==> src/rtl/exp_bias_pipe_if.sv <==
// Handshake and operand/result bundle for exp_bias_pipe.
// Producer side drives the master modport; the pipeline uses the slave modport.
interface exp_bias_pipe_if #(
    parameter int EXP_W = 8
);
    // valid/ready: a beat moves on a rising edge where valid & ready are both high;
    // a producer holding valid keeps its payload stable until that edge.
    logic             in_valid;
    logic             in_ready;
    logic [EXP_W-1:0] exp_a;
    logic [EXP_W-1:0] exp_b;
    logic             norm_inc;
    logic             out_valid;
    logic             out_ready;
    logic [EXP_W-1:0] exp_out;
    logic             ovf;
    logic             unf;
    logic             zero;

    modport master (
        output in_valid, exp_a, exp_b, norm_inc, out_ready,
        input  in_ready, out_valid, exp_out, ovf, unf, zero
    );

    modport slave (
        input  in_valid, exp_a, exp_b, norm_inc, out_ready,
        output in_ready, out_valid, exp_out, ovf, unf, zero
    );
endinterface

==> src/rtl/exp_bias_pipe.sv <==
// Two-stage exponent adder: S1 sums the biased exponents, S2 removes the bias
// and saturates, raising ovf/unf/zero. Holds up to two beats under backpressure.
module exp_bias_pipe #(
    parameter int EXP_W = 8,
    parameter int BIAS  = 127
) (
    input logic           clk,
    input logic           rst,
    exp_bias_pipe_if.slave io
);
    localparam int DW = EXP_W + 2;
    localparam logic signed [DW-1:0] BIAS_D = DW'(BIAS);
    localparam logic signed [DW-1:0] MAX_D  = DW'((1 << EXP_W) - 1);
    localparam logic signed [DW-1:0] ZERO_D = DW'(0);

    logic             s1_v;
    logic [EXP_W:0]   s1_sum;
    logic             s1_z;
    logic             s2_v;
    logic [EXP_W-1:0] s2_exp;
    logic             s2_ovf;
    logic             s2_unf;
    logic             s2_zero;

    logic             s1_load;
    logic             s2_load;
    logic [EXP_W:0]   sum_n;
    logic signed [DW-1:0] d;
    logic [EXP_W-1:0] exp_n;
    logic             ovf_n;
    logic             unf_n;
    logic             zero_n;

    // in_ready may follow out_ready combinationally; out_valid is purely registered.
    assign io.in_ready  = !rst && (!s1_v || !s2_v || io.out_ready);
    assign s1_load      = io.in_valid && io.in_ready;
    assign s2_load      = s1_v && (!s2_v || io.out_ready);

    assign io.out_valid = s2_v;
    assign io.exp_out   = s2_exp;
    assign io.ovf       = s2_ovf;
    assign io.unf       = s2_unf;
    assign io.zero      = s2_zero;

    assign sum_n = {1'b0, io.exp_a} + {1'b0, io.exp_b} + {{EXP_W{1'b0}}, io.norm_inc};
    assign d     = $signed({1'b0, s1_sum}) - BIAS_D;

    always_comb begin
        exp_n  = '0;
        ovf_n  = 1'b0;
        unf_n  = 1'b0;
        zero_n = 1'b0;
        if (s1_z) begin
            zero_n = 1'b1;
        end else if (d <= ZERO_D) begin
            unf_n = 1'b1;
        end else if (d >= MAX_D) begin
            exp_n = '1;
            ovf_n = 1'b1;
        end else begin
            exp_n = d[EXP_W-1:0];
        end
    end

    always_ff @(posedge clk) begin
        if (rst) begin
            s1_v    <= 1'b0;
            s1_sum  <= '0;
            s1_z    <= 1'b0;
            s2_v    <= 1'b0;
            s2_exp  <= '0;
            s2_ovf  <= 1'b0;
            s2_unf  <= 1'b0;
            s2_zero <= 1'b0;
        end else begin
            if (s1_load) begin
                s1_v   <= 1'b1;
                s1_sum <= sum_n;
                s1_z   <= (io.exp_a == '0) || (io.exp_b == '0);
            end else if (s2_load) begin
                s1_v <= 1'b0;
            end

            // Result registers only change on a load, so a stalled output stays put.
            if (s2_load) begin
                s2_v    <= 1'b1;
                s2_exp  <= exp_n;
                s2_ovf  <= ovf_n;
                s2_unf  <= unf_n;
                s2_zero <= zero_n;
            end else if (io.out_ready) begin
                s2_v <= 1'b0;
            end
        end
    end
endmodule

==> src/flat_wrapper.sv <==
// flat-port wrapper written by rule: the top's interface ports become plain ports
module exp_bias_pipe_flat 
#(
    parameter int EXP_W = 8,
    parameter int BIAS  = 127
)
  (clk, rst, io_in_valid, io_exp_a, io_exp_b, io_norm_inc, io_out_ready, io_in_ready, io_out_valid, io_exp_out, io_ovf, io_unf, io_zero);
  exp_bias_pipe_if #(.EXP_W(EXP_W)) io_i ();
  input logic clk;
  input logic rst;
  input wire logic [$bits(io_i.in_valid)-1:0] io_in_valid;
  input wire logic [$bits(io_i.exp_a)-1:0] io_exp_a;
  input wire logic [$bits(io_i.exp_b)-1:0] io_exp_b;
  input wire logic [$bits(io_i.norm_inc)-1:0] io_norm_inc;
  input wire logic [$bits(io_i.out_ready)-1:0] io_out_ready;
  output wire logic [$bits(io_i.in_ready)-1:0] io_in_ready;
  output wire logic [$bits(io_i.out_valid)-1:0] io_out_valid;
  output wire logic [$bits(io_i.exp_out)-1:0] io_exp_out;
  output wire logic [$bits(io_i.ovf)-1:0] io_ovf;
  output wire logic [$bits(io_i.unf)-1:0] io_unf;
  output wire logic [$bits(io_i.zero)-1:0] io_zero;
  assign io_i.in_valid = io_in_valid;
  assign io_i.exp_a = io_exp_a;
  assign io_i.exp_b = io_exp_b;
  assign io_i.norm_inc = io_norm_inc;
  assign io_i.out_ready = io_out_ready;
  assign io_in_ready = io_i.in_ready;
  assign io_out_valid = io_i.out_valid;
  assign io_exp_out = io_i.exp_out;
  assign io_ovf = io_i.ovf;
  assign io_unf = io_i.unf;
  assign io_zero = io_i.zero;
  exp_bias_pipe #(.EXP_W(EXP_W), .BIAS(BIAS)) u_core (.clk(clk), .rst(rst), .io(io_i));
endmodule
==> config.mk <==
export PLATFORM = ihp-sg13g2
export DESIGN_NAME = exp_bias_pipe_flat
export DESIGN_NICKNAME = d
export VERILOG_FILES = /design/src/rtl/exp_bias_pipe_if.sv /design/src/rtl/exp_bias_pipe.sv /design/src/flat_wrapper.sv
export SDC_FILE = /design/constraint.sdc
export NUM_CORES = 1
export LEC_CHECK = 0
export BUFFER_PORTS_ARGS = -buffer_cell sg13g2_buf_4
export CORE_UTILIZATION = 50
export CTS_CLUSTER_DIAMETER = 40
export CTS_CLUSTER_SIZE = 8
export DETAILED_ROUTE_END_ITERATION = 10
export GPL_ROUTABILITY_DRIVEN = 0
export PLACE_DENSITY = 0.79
export SLEW_MARGIN = 20
export SYNTH_ARGS = -nofsm -noshare
export SYNTH_HDL_FRONTEND = slang
export SYNTH_SLANG_ARGS = --single-unit
==> constraint.sdc <==
create_clock -name clk -period 1 [get_ports clk]
set_input_delay 0.25 -clock clk [delete_from_list [all_inputs] [get_ports clk]]
set_output_delay 0.25 -clock clk [all_outputs]
set_load 0.02 [all_outputs]
==> results.json, run 1 <==
{
  "worstHoldStart": "rst",
  "cp-start-kind": "input pin",
  "grt_util_metal2": 0.1880,
  "grt_max_degree": 9,
  "r2r_slack_ps": 10,
  "end_kind": "flop",
  "antenna_left": 0,
  "tritoncts": "built",
  "metal3_length_mm": 2.286,
  "pwr_density_cell_nw_per_um2": 550.5,
  "first_pass_iters": 4,
  "drv_cap": 0,
  "clock_latency_ps": 200,
  "fin_ws_ps": -12.93,
  "synth_cell_types": 32,
  "grt_pass1_wl_mm": 9.496,
  "ys_warn_count": 1,
  "grt_pass1_vias": 1631,
  "max_freq_ghz": 0.9872,
  "critPathSlowestCell": "a221oi_1",
  "die_area_um2": 12150,
  "max-clock-path-buffers": 2,
  "outcome": "finished with violations",
  "rows": 19,
  "grt_remaining_overflow": 0,
  "required_ps": 1080,
  "antenna_found_initial": 0,
  "ios": 34,
  "p_leak_nw": 107.9,
  "syn_inst": 184,
  "root_buffer": "buf_4",
  "die_y_um": 110.2,
  "wl_per_cell_um": 19.73,
  "cts.sinks": 23,
  "ys_ff_latch": 23,
  "n_tap_cell": 0,
  "whs_path_depth": 2,
  "synthesis.area_um2": 2829,
  "wl_metal4_um": 237,
  "min_period_ps": 1013,
  "num_vias": 1669,
  "report.final.slew_viol_count": 0,
  "worstReg2RegStart": "u_core.s1_sum[3]$_SDFFE_PP0P_",
  "place_hpwl_mm": 4.547,
  "synth.top_cell.area_share": 0.3984,
  "violations": "negative setup slack",
  "drc": 0,
  "n_antenna_cell": 0,
  "hold_viol_final": 0,
  "worst-r2r-cell-count": 6,
  "period_share": 1.013,
  "die_w_um": 110.2,
  "timing.hold.ws_ps": 218.3,
  "metal2Wirelength_mm": 3.276,
  "synth.avg_cell_area_um2": 15.37,
  "clk_pin_slew_ps": 50,
  "top_usage_layer": "Metal2",
  "r2r_end": "u_core.io.exp_out[6]$_SDFFE_PP0P_",
  "min_path_type": "input pin to flop",
  "min_to": "u_core.io.unf$_SDFFE_PP0P_",
  "drive_above_1_share": 0.2619,
  "area_growth_syn_to_layout_pct": 41.63,
  "path_max_fanout": 4,
  "ir_worst_vdd_mv": 4.920,
  "worstPathArrival_ps": 1100,
  "rsz0062_at_grt": "yes",
  "finalSetupViolCount": 2,
  "clock_skew_ps": 9.258,
  "wl_mm": 5.801,
  "gr-usage-metal4": 0.001979,
  "via_per_inst": 5.677,
  "power_mw": 2.206,
  "h-tree-depth": 2,
  "synth_top_area_cell": "dfrbpq_1",
  "critPathMaxStageDelay_ps": 260,
  "fin_nets": 314,
  "cts_made_buffers": 5,
  "worstPathCellList": "buf_8 -> nor2_2 -> or4_2 -> nand3_1 -> a221oi_1 -> xnor2_1 -> o21ai_1",
  "use_metal3": 0.09340,
  "synth.area.top_cells": "dfrbpq_1 (40%), xnor2_1 (6.2%), nor2_1 (5.4%)",
  "drv_fanout": 0,
  "relSlewSlack": 0.9101,
  "worst-setup-path-type": "input pin to flop",
  "portBuffers": 33,
  "cts.hold.buffers_added": 0,
  "crit_path_start": "io_exp_b[0]",
  "drtIter0Drc": 142,
  "floorplan.initialDensity": 0.5260,
  "core_area_um2": 5378,
  "tightest_slew_ps": 225.3,
  "seq_area_frac_synth": 0.3984,
  "track_usage": 0.06762
}
-- sequential cells by signal, summed over array words and instances, names as in the netlist --
register	cells
u_core.s1_z	1
u_core.s1_v	1
u_core.io.unf	1
u_core.io.out_valid	1
u_core.io.exp_out	8
u_core.io.ovf	1
u_core.s1_sum	9
u_core.io.zero	1
-- cells by family (layout without fill, tap and decap cells) --
logic type | Yosys count | after routing | share of synthesized area
AND/OR/NAND/NOR | 87 | 87 | 0.2983
AO/OA/AOI/OAI | 46 | 46 | 0.1673
XOR/XNOR | 17 | 17 | 0.08724
flip-flops | 23 | 23 | 0.3984
other | 1 | 23 | 0.002566
buffers and inverters | 10 | 98 | 0.04619
-- worst max-delay path, delay by kind of cell --
kind | cells | cell delay [ps]
and+or+nand+nor | 3 | 310
AOI/OAI and AO/OA | 2 | 330
xor gates and xnor gates | 1 | 140
buffers and inverters | 1 | 60
-- how the worst max path moves through the flow --
stage / slack, ps / cells after the start / endpoint
after detailed placement: -210 / 7 / u_core.s1_sum[7]$_SDFFE_PP0P_
after floorplan: -40 / 6 / u_core.s1_sum[7]$_SDFFE_PP0P_
final: -10 / 7 / u_core.s1_sum[7]$_SDFFE_PP0P_
after global routing: -70 / 7 / u_core.s1_sum[7]$_SDFFE_PP0P_
after global placement: -170 / 7 / u_core.s1_sum[7]$_SDFFE_PP0P_
after CTS: 2 / 7 / u_core.io.ovf$_SDFFE_PP0P_
-- routing by layer --
| metal | part of all wire | vias up |
|---|---|---|
| Metal1 | - | 883 |
| Metal2 | 0.56 | 734 |
| Metal4 | 0.041 | 0 |
| Metal5 | 0 | - |
| Metal3 | 0.39 | 52 |
-- area by class of cell --
class / count / area (um2)
multi-input cells: 150 / 1629
clock inverters: 1 / 5.443
fillers: 268 / 1372
tie cells: 23 / 166.9
flip-flops and latches: 23 / 1134
repair buffers: 88 / 972.5
clock buffers: 7 / 87.09
inverters: 2 / 10.89
-- report_power, final --
part	switching (mW)	total, mW	internal, mW
clock network	0.206	0.416	0.210
registers	0.0289	1.35	1.32
logic	0.215	0.436	0.221
-- stage by stage --
stage	setup TNS (ps)	utilization	setup WS [ps]	cells	cell area, um2
2_1_floorplan	-94.67	-	-39.62	206	3006
3_3_place_gp	-892.4	0.7004	-174.1	281	3767
3_5_place_dp	-1062	0.7004	-208.3	281	3767
4_1_cts	0	0.7210	2.326	291	3877
5_1_grt	-443.1	0.7449	-66.41	294	4006
6_report	-23.56	0.7449	-12.93	294	4006
-- cells in the mapped netlist, drive strengths merged --
cell    instances
nor3            7
a221oi          5
or3             2
or2             6
tiehi           1
nand4           3
nand3           6
nor2           22
nand2b          1
buf             8
nand3b          9
xnor2          12
or4             1
a21oi          13
and2            6
xor2            5
dfrbpq         23
a22oi           8
and4            2
a21o            4
nand2           9
nor4            6
and3            4
nor2b           3
inv             2
o21ai          16
-- what timing repair did --
| item | 4_1_cts | 5_1_grt |
|---|---|---|
| setup endpoints to repair | 4 | 17 |
| cloned | 0 | 0 |
| pin swaps | 2 | 8 |
| resized for setup | 1 | 19 |
| setup buffers | 3 | 3 |
-- layout by cell type, fill, tap and decap left out, types with 8 or more instances in the layout --
| cell type | count |
|---|---|
| buf_1 | 41 |
| buf_4 | 38 |
| tiehi | 23 |
| dfrbpq_1 | 19 |
| nor2_1 | 18 |
| o21ai_1 | 16 |
| buf_2 | 13 |
| xnor2_1 | 12 |
| a21oi_1 | 11 |
| nand3b_1 | 9 |
| a22oi_1 | 8 |
(Power assumes the default switching activity.)
==> inputs of run 2 (changes only) <==
==> constraint.sdc (replaced) <==
create_clock -name clk -period 1 [get_ports clk]
set_input_delay 0.2 -clock clk [delete_from_list [all_inputs] [get_ports clk]]
set_output_delay 0.2 -clock clk [all_outputs]
set_load 0.02 [all_outputs]
==> results.json, run 2 (synthesized netlist as in run 1, its figures left out) <==
{
  "grt_pass1_wl_mm": 9.180,
  "tritoncts": "built",
  "max-clock-path-buffers": 2,
  "final.setup.tns_ps": 0,
  "wl_mm": 5.440,
  "drc": 0,
  "end_kind": "flop",
  "required_ps": 1070,
  "portBuffers": 33,
  "place_hpwl_mm": 4.357,
  "core_area_um2": 5378,
  "worstReg2RegStart": "u_core.s1_sum[1]$_SDFFE_PP0P_",
  "outcome": "finished, final reports clean",
  "grt_remaining_overflow": 0,
  "rsz0062_at_grt": "yes",
  "ir_worst_vdd_mv": 3.966,
  "wl_per_cell_um": 18.95,
  "clock_latency_ps": 190,
  "cts_made_buffers": 5,
  "tightest_slew_ps": 257.4,
  "die_area_um2": 12150,
  "pre_cts_ws_ps": -144.0,
  "pwr_density_cell_nw_per_um2": 557.2,
  "timing.hold.ws_ps": 176.5,
  "first_pass_iters": 4,
  "drv_fanout": 0,
  "track_usage": 0.06524,
  "report.final.slew_viol_count": 0,
  "power_mw": 2.173,
  "fillers": 260,
  "rows": 19,
  "via_per_inst": 5.530,
  "min_path_type": "input pin to flop",
  "die_y_um": 110.2,
  "finalSetupViolCount": 0,
  "drtIter0Drc": 98,
  "clk_pin_slew_ps": 50,
  "hold_viol_final": 0,
  "clock_skew_ps": 4.523,
  "wl_metal4_um": 118,
  "largest_reg_flops": 9,
  "worstPathArrival_ps": 1050,
  "worstHoldStart": "io_in_valid",
  "fin_ws_ps": 19.06,
  "metal2Wirelength_mm": 2.996,
  "n_antenna_cell": 0,
  "drive_above_1_share": 0.2404,
  "ios": 34,
  "drv_cap": 0,
  "h-tree-depth": 2,
  "worst-setup-path-type": "flop to flop",
  "die_w_um": 110.2,
  "n_tap_cell": 0,
  "min_period_ps": 980.9,
  "critical_path_buf_inv_count": 0,
  "num_vias": 1587,
  "metal3_length_mm": 2.325,
  "p_leak_nw": 116.1,
  "layout_commonest_cell": "buf_4",
  "fin_nets": 307,
  "largest-register": "u_core.s1_sum",
  "cts.sinks": 23,
  "max_freq_ghz": 1.019,
  "path_max_fanout": 4,
  "root_buffer": "buf_4",
  "cp-start-kind": "flop",
  "most-common-layout-cells": "buf_4 (38), buf_1 (36), tiehi (23), nor2_1 (19), dfrbpq_1 (18)",
  "area_growth_syn_to_layout_pct": 37.91,
  "grt_pass1_vias": 1634,
  "crit_path_start": "u_core.s1_sum[1]$_SDFFE_PP0P_",
  "floorplan.initialDensity": 0.5260,
  "relSlewSlack": 0.8973,
  "period_share": 0.9809,
  "grt_max_degree": 9,
  "worstPathCellList": "and4_1 -> and3_1 -> xnor2_1 -> nand2_1 -> a22oi_1 -> nor2_1",
  "critPathSlowestCell": "dfrbpq_2",
  "antenna_left": 0,
  "critPathMaxStageDelay_ps": 210,
  "crit_family": "simple AND/OR/NAND/NOR gates",
  "antenna_found_initial": 0
}
[run 2: final timing paths]
kind / end / slack, ps / cells after the start
hold reg to reg: u_core.io.zero$_SDFFE_PP0P_ / 310 / 2
hold / removal: u_core.s1_v$_SDFFE_PP0P_ / 180 / 3
setup reg to reg: u_core.io.exp_out[6]$_SDFFE_PP0P_ / 20 / 6
setup / recovery: u_core.io.exp_out[6]$_SDFFE_PP0P_ / 20 / 6
[run 2: per-layer routing]
metal   vias up  track usage  part of all wire
Metal1      867            -                 -
Metal2      698       0.1742              0.55
Metal3       22      0.09694              0.43
Metal4        0            0             0.022
Metal5        -            0                 0
[run 2: what timing repair did]
item	in CTS	in global routing
gates resized for setup	3	7
hold buffers	0	0
endpoints found under the setup margin	3	13
pin swaps	6	10
setup buffers	0	5
[run 2: layout make-up]
class	count	area, um2	area share
timing repair buffer	81	903.6	0.2316
clock buffer	7	87.09	0.02233
inverter	2	10.89	0.002791
clock inverter	1	5.443	0.001395
sequential	23	1136	0.2912
tie	23	166.9	0.04279
multi-input combinational	150	1591	0.4079
[run 2: worst reg2reg max path, delay by kind of cell (launching register included)]
kind / cells / stage delay, ps
AO/OA/AOI/OAI: 1 / 90
AND/OR/NAND/NOR: 4 / 470
flip-flops: 1 / 210
XOR/XNOR: 1 / 100
[run 2: stage by stage]
| step | util | instances | area, um2 |
|---|---|---|---|
| 6_report | 0.7254 | 287 | 3901 |
| 5_1_grt | 0.7254 | 287 | 3901 |
| 4_1_cts | 0.7061 | 282 | 3798 |
| 3_5_place_dp | 0.6879 | 274 | 3700 |
| 3_3_place_gp | 0.6879 | 274 | 3700 |
| 2_1_floorplan | - | 206 | 3005 |
[run 2: report_power, final]
part / internal [mW] / switching [mW]
combinational: 0.209 / 0.204
clock: 0.210 / 0.195
sequential: 1.33 / 0.0292
==> inputs of run 3 (changes only) <==
==> constraint.sdc (replaced) <==
create_clock -name clk -period 0.8 [get_ports clk]
set_input_delay 0.16 -clock clk [delete_from_list [all_inputs] [get_ports clk]]
set_output_delay 0.16 -clock clk [all_outputs]
set_load 0.02 [all_outputs]
==> results.json, run 3 (synthesized netlist as in run 1, its figures left out) <==
{
  "root_buffer": "buf_4",
  "max-clock-path-buffers": 2,
  "cts.sinks": 23,
  "clock_skew_ps": 7.493,
  "worstReg2RegStart": "u_core.io.out_valid$_SDFFE_PP0P_",
  "drive_above_1_share": 0.2571,
  "n_antenna_cell": 0,
  "tritoncts": "built",
  "worstPathCellList": "nor2b_2 -> a21oi_2 -> nand2_2 -> or3_1 -> a21o_1 -> nand4_1",
  "r2r_slack_ps": -180,
  "fillers": 242,
  "p_leak_nw": 99.24,
  "report.final.slew_viol_count": 0,
  "most-common-layout-cells": "buf_1 (60), buf_4 (34), tiehi (23), nor2_1 (20), dfrbpq_1 (17)",
  "wl_mm": 5.826,
  "fin_ws_ps": -180.5,
  "ir_worst_vdd_mv": 5.414,
  "area_growth_syn_to_layout_pct": 51.06,
  "sw_frac_of_total": 0.1989,
  "required_ps": 870,
  "critPathSlowestCell": "dfrbpq_2",
  "cts_made_buffers": 5,
  "seqPwrFrac": 0.605,
  "place_hpwl_mm": 4.567,
  "drv_cap": 0,
  "ios": 34,
  "drtIter0Drc": 113,
  "path_max_fanout": 6,
  "first_pass_iters": 4,
  "outcome": "finished with violations",
  "grt_max_degree": 9,
  "die_y_um": 110.2,
  "rsz0062_at_grt": "yes",
  "fin_cells": 319,
  "wl_per_cell_um": 18.26,
  "critPathMaxStageDelay_ps": 190,
  "rows": 19,
  "r2r_end": "u_core.s1_sum[6]$_SDFFE_PP0P_",
  "pwr-share-clk": 0.181,
  "cp-start-kind": "flop",
  "worst-r2r-cell-count": 6,
  "power_mw": 2.799,
  "p_int_mw": 2.242,
  "clk_pin_slew_ps": 40,
  "max_freq_ghz": 1.020,
  "largest-register": "u_core.s1_sum",
  "grt_remaining_overflow": 0,
  "n_tap_cell": 0,
  "pwr_density_cell_nw_per_um2": 655.0,
  "multi_input_area_um2": 1620,
  "largest_reg_flops": 9,
  "finalSetupViolCount": 22,
  "h-tree-depth": 2,
  "drc": 0,
  "tightest_slew_ps": 196.9,
  "core_area_um2": 5378,
  "clock_latency_ps": 190,
  "grt_pass1_vias": 1719,
  "fin_nets": 339,
  "relSlewSlack": 0.9215,
  "crit_path_start": "u_core.io.out_valid$_SDFFE_PP0P_",
  "floorplan.initialDensity": 0.5260,
  "min_period_ps": 980.5,
  "p_switching_mw": 0.5566,
  "grt_pass1_wl_mm": 9.626,
  "antenna_left": 0,
  "worstPathArrival_ps": 1050,
  "cp-endpoint": "u_core.s1_sum[6]$_SDFFE_PP0P_",
  "timing.hold.ws_ps": 141.4,
  "layout_commonest_cell": "buf_1",
  "via_per_inst": 5.342,
  "portBuffers": 33,
  "hold_viol_final": 0,
  "antenna_found_initial": 0,
  "comb_power_share": 0.215,
  "track_usage": 0.06931,
  "final_util": 0.7945,
  "drv_fanout": 0,
  "regArea_um2": 1138,
  "worst-setup-path-type": "flop to flop",
  "end_kind": "flop",
  "violations": "negative setup slack",
  "period_share": 1.226,
  "die_w_um": 110.2,
  "min_path_type": "input pin to flop",
  "num_vias": 1704,
  "die_area_um2": 12150,
  "dp.cells": 300
}
run 3: cell types whose count changed in the layout (fill, tap and decap cells not counted), sizes merged:
cell,delta
buf,+32
run 3: what timing repair did:
action | CTS | global route
endpoints found under the setup margin | 21 | 23
setup buffers | 4 | 10
pin swaps | 10 | 15
hold buffers | 0 | 0
gates resized for setup | 12 | 16
run 3: metal layers:
layer   global-route usage  routed length (um)  up-vias
Metal1                   -                   -      937
Metal2              0.1924                3341      731
Metal3             0.09635                2243       36
Metal4            0.001584                 240        0
Metal5                   0                   0        -
run 3: area by class of cell:
class                      instances  area share
inverter                           2    0.002548
timing repair buffer             113      0.2913
clock inverter                     1    0.001274
clock buffer                       7     0.02038
sequential                        23      0.2662
multi-input combinational        150      0.3792
tie                               23     0.03907
run 3: worst min-delay path by stage:
stage	start	to	slack, ps	cells past startpoint
floorplan	io_in_valid	u_core.s1_v$_SDFFE_PP0P_	250	2
global placement	u_core.io.zero$_SDFFE_PP0P_	u_core.io.zero$_SDFFE_PP0P_	290	2
detailed placement	u_core.io.zero$_SDFFE_PP0P_	u_core.io.zero$_SDFFE_PP0P_	300	2
CTS	io_in_valid	u_core.s1_v$_SDFFE_PP0P_	130	3
global route	io_in_valid	u_core.s1_v$_SDFFE_PP0P_	130	3
finish	io_in_valid	u_core.s1_v$_SDFFE_PP0P_	140	3
run 3: power groups by stage:
| stage | clock network, mW | registers, mW | logic (mW) |
|---|---|---|---|
| global placement | 0 | 1.71 | 0.529 |
| floorplan | 0 | 1.72 | 0.277 |
| CTS | 0.528 | 1.69 | 0.569 |
| finish | 0.506 | 1.69 | 0.601 |
| global route | 0.572 | 1.70 | 0.662 |
| detailed placement | 0 | 1.71 | 0.540 |
run 3: through the flow:
step	TNS (ps)	setup WS (ps)	area, um2
5_1_grt	-4023	-244.3	4273
3_3_place_gp	-3213	-271.9	3925
6_report	-2519	-180.5	4273
2_1_floorplan	-1894	-182.1	3016
4_1_cts	-2617	-195.5	4128
3_5_place_dp	-3367	-289.5	3925
run 3: worst max-delay path: cells and delay by family (launching register included):
kind | cells | cell delay (ps)
compound gates | 2 | 220
flops | 1 | 190
simple gates | 4 | 460
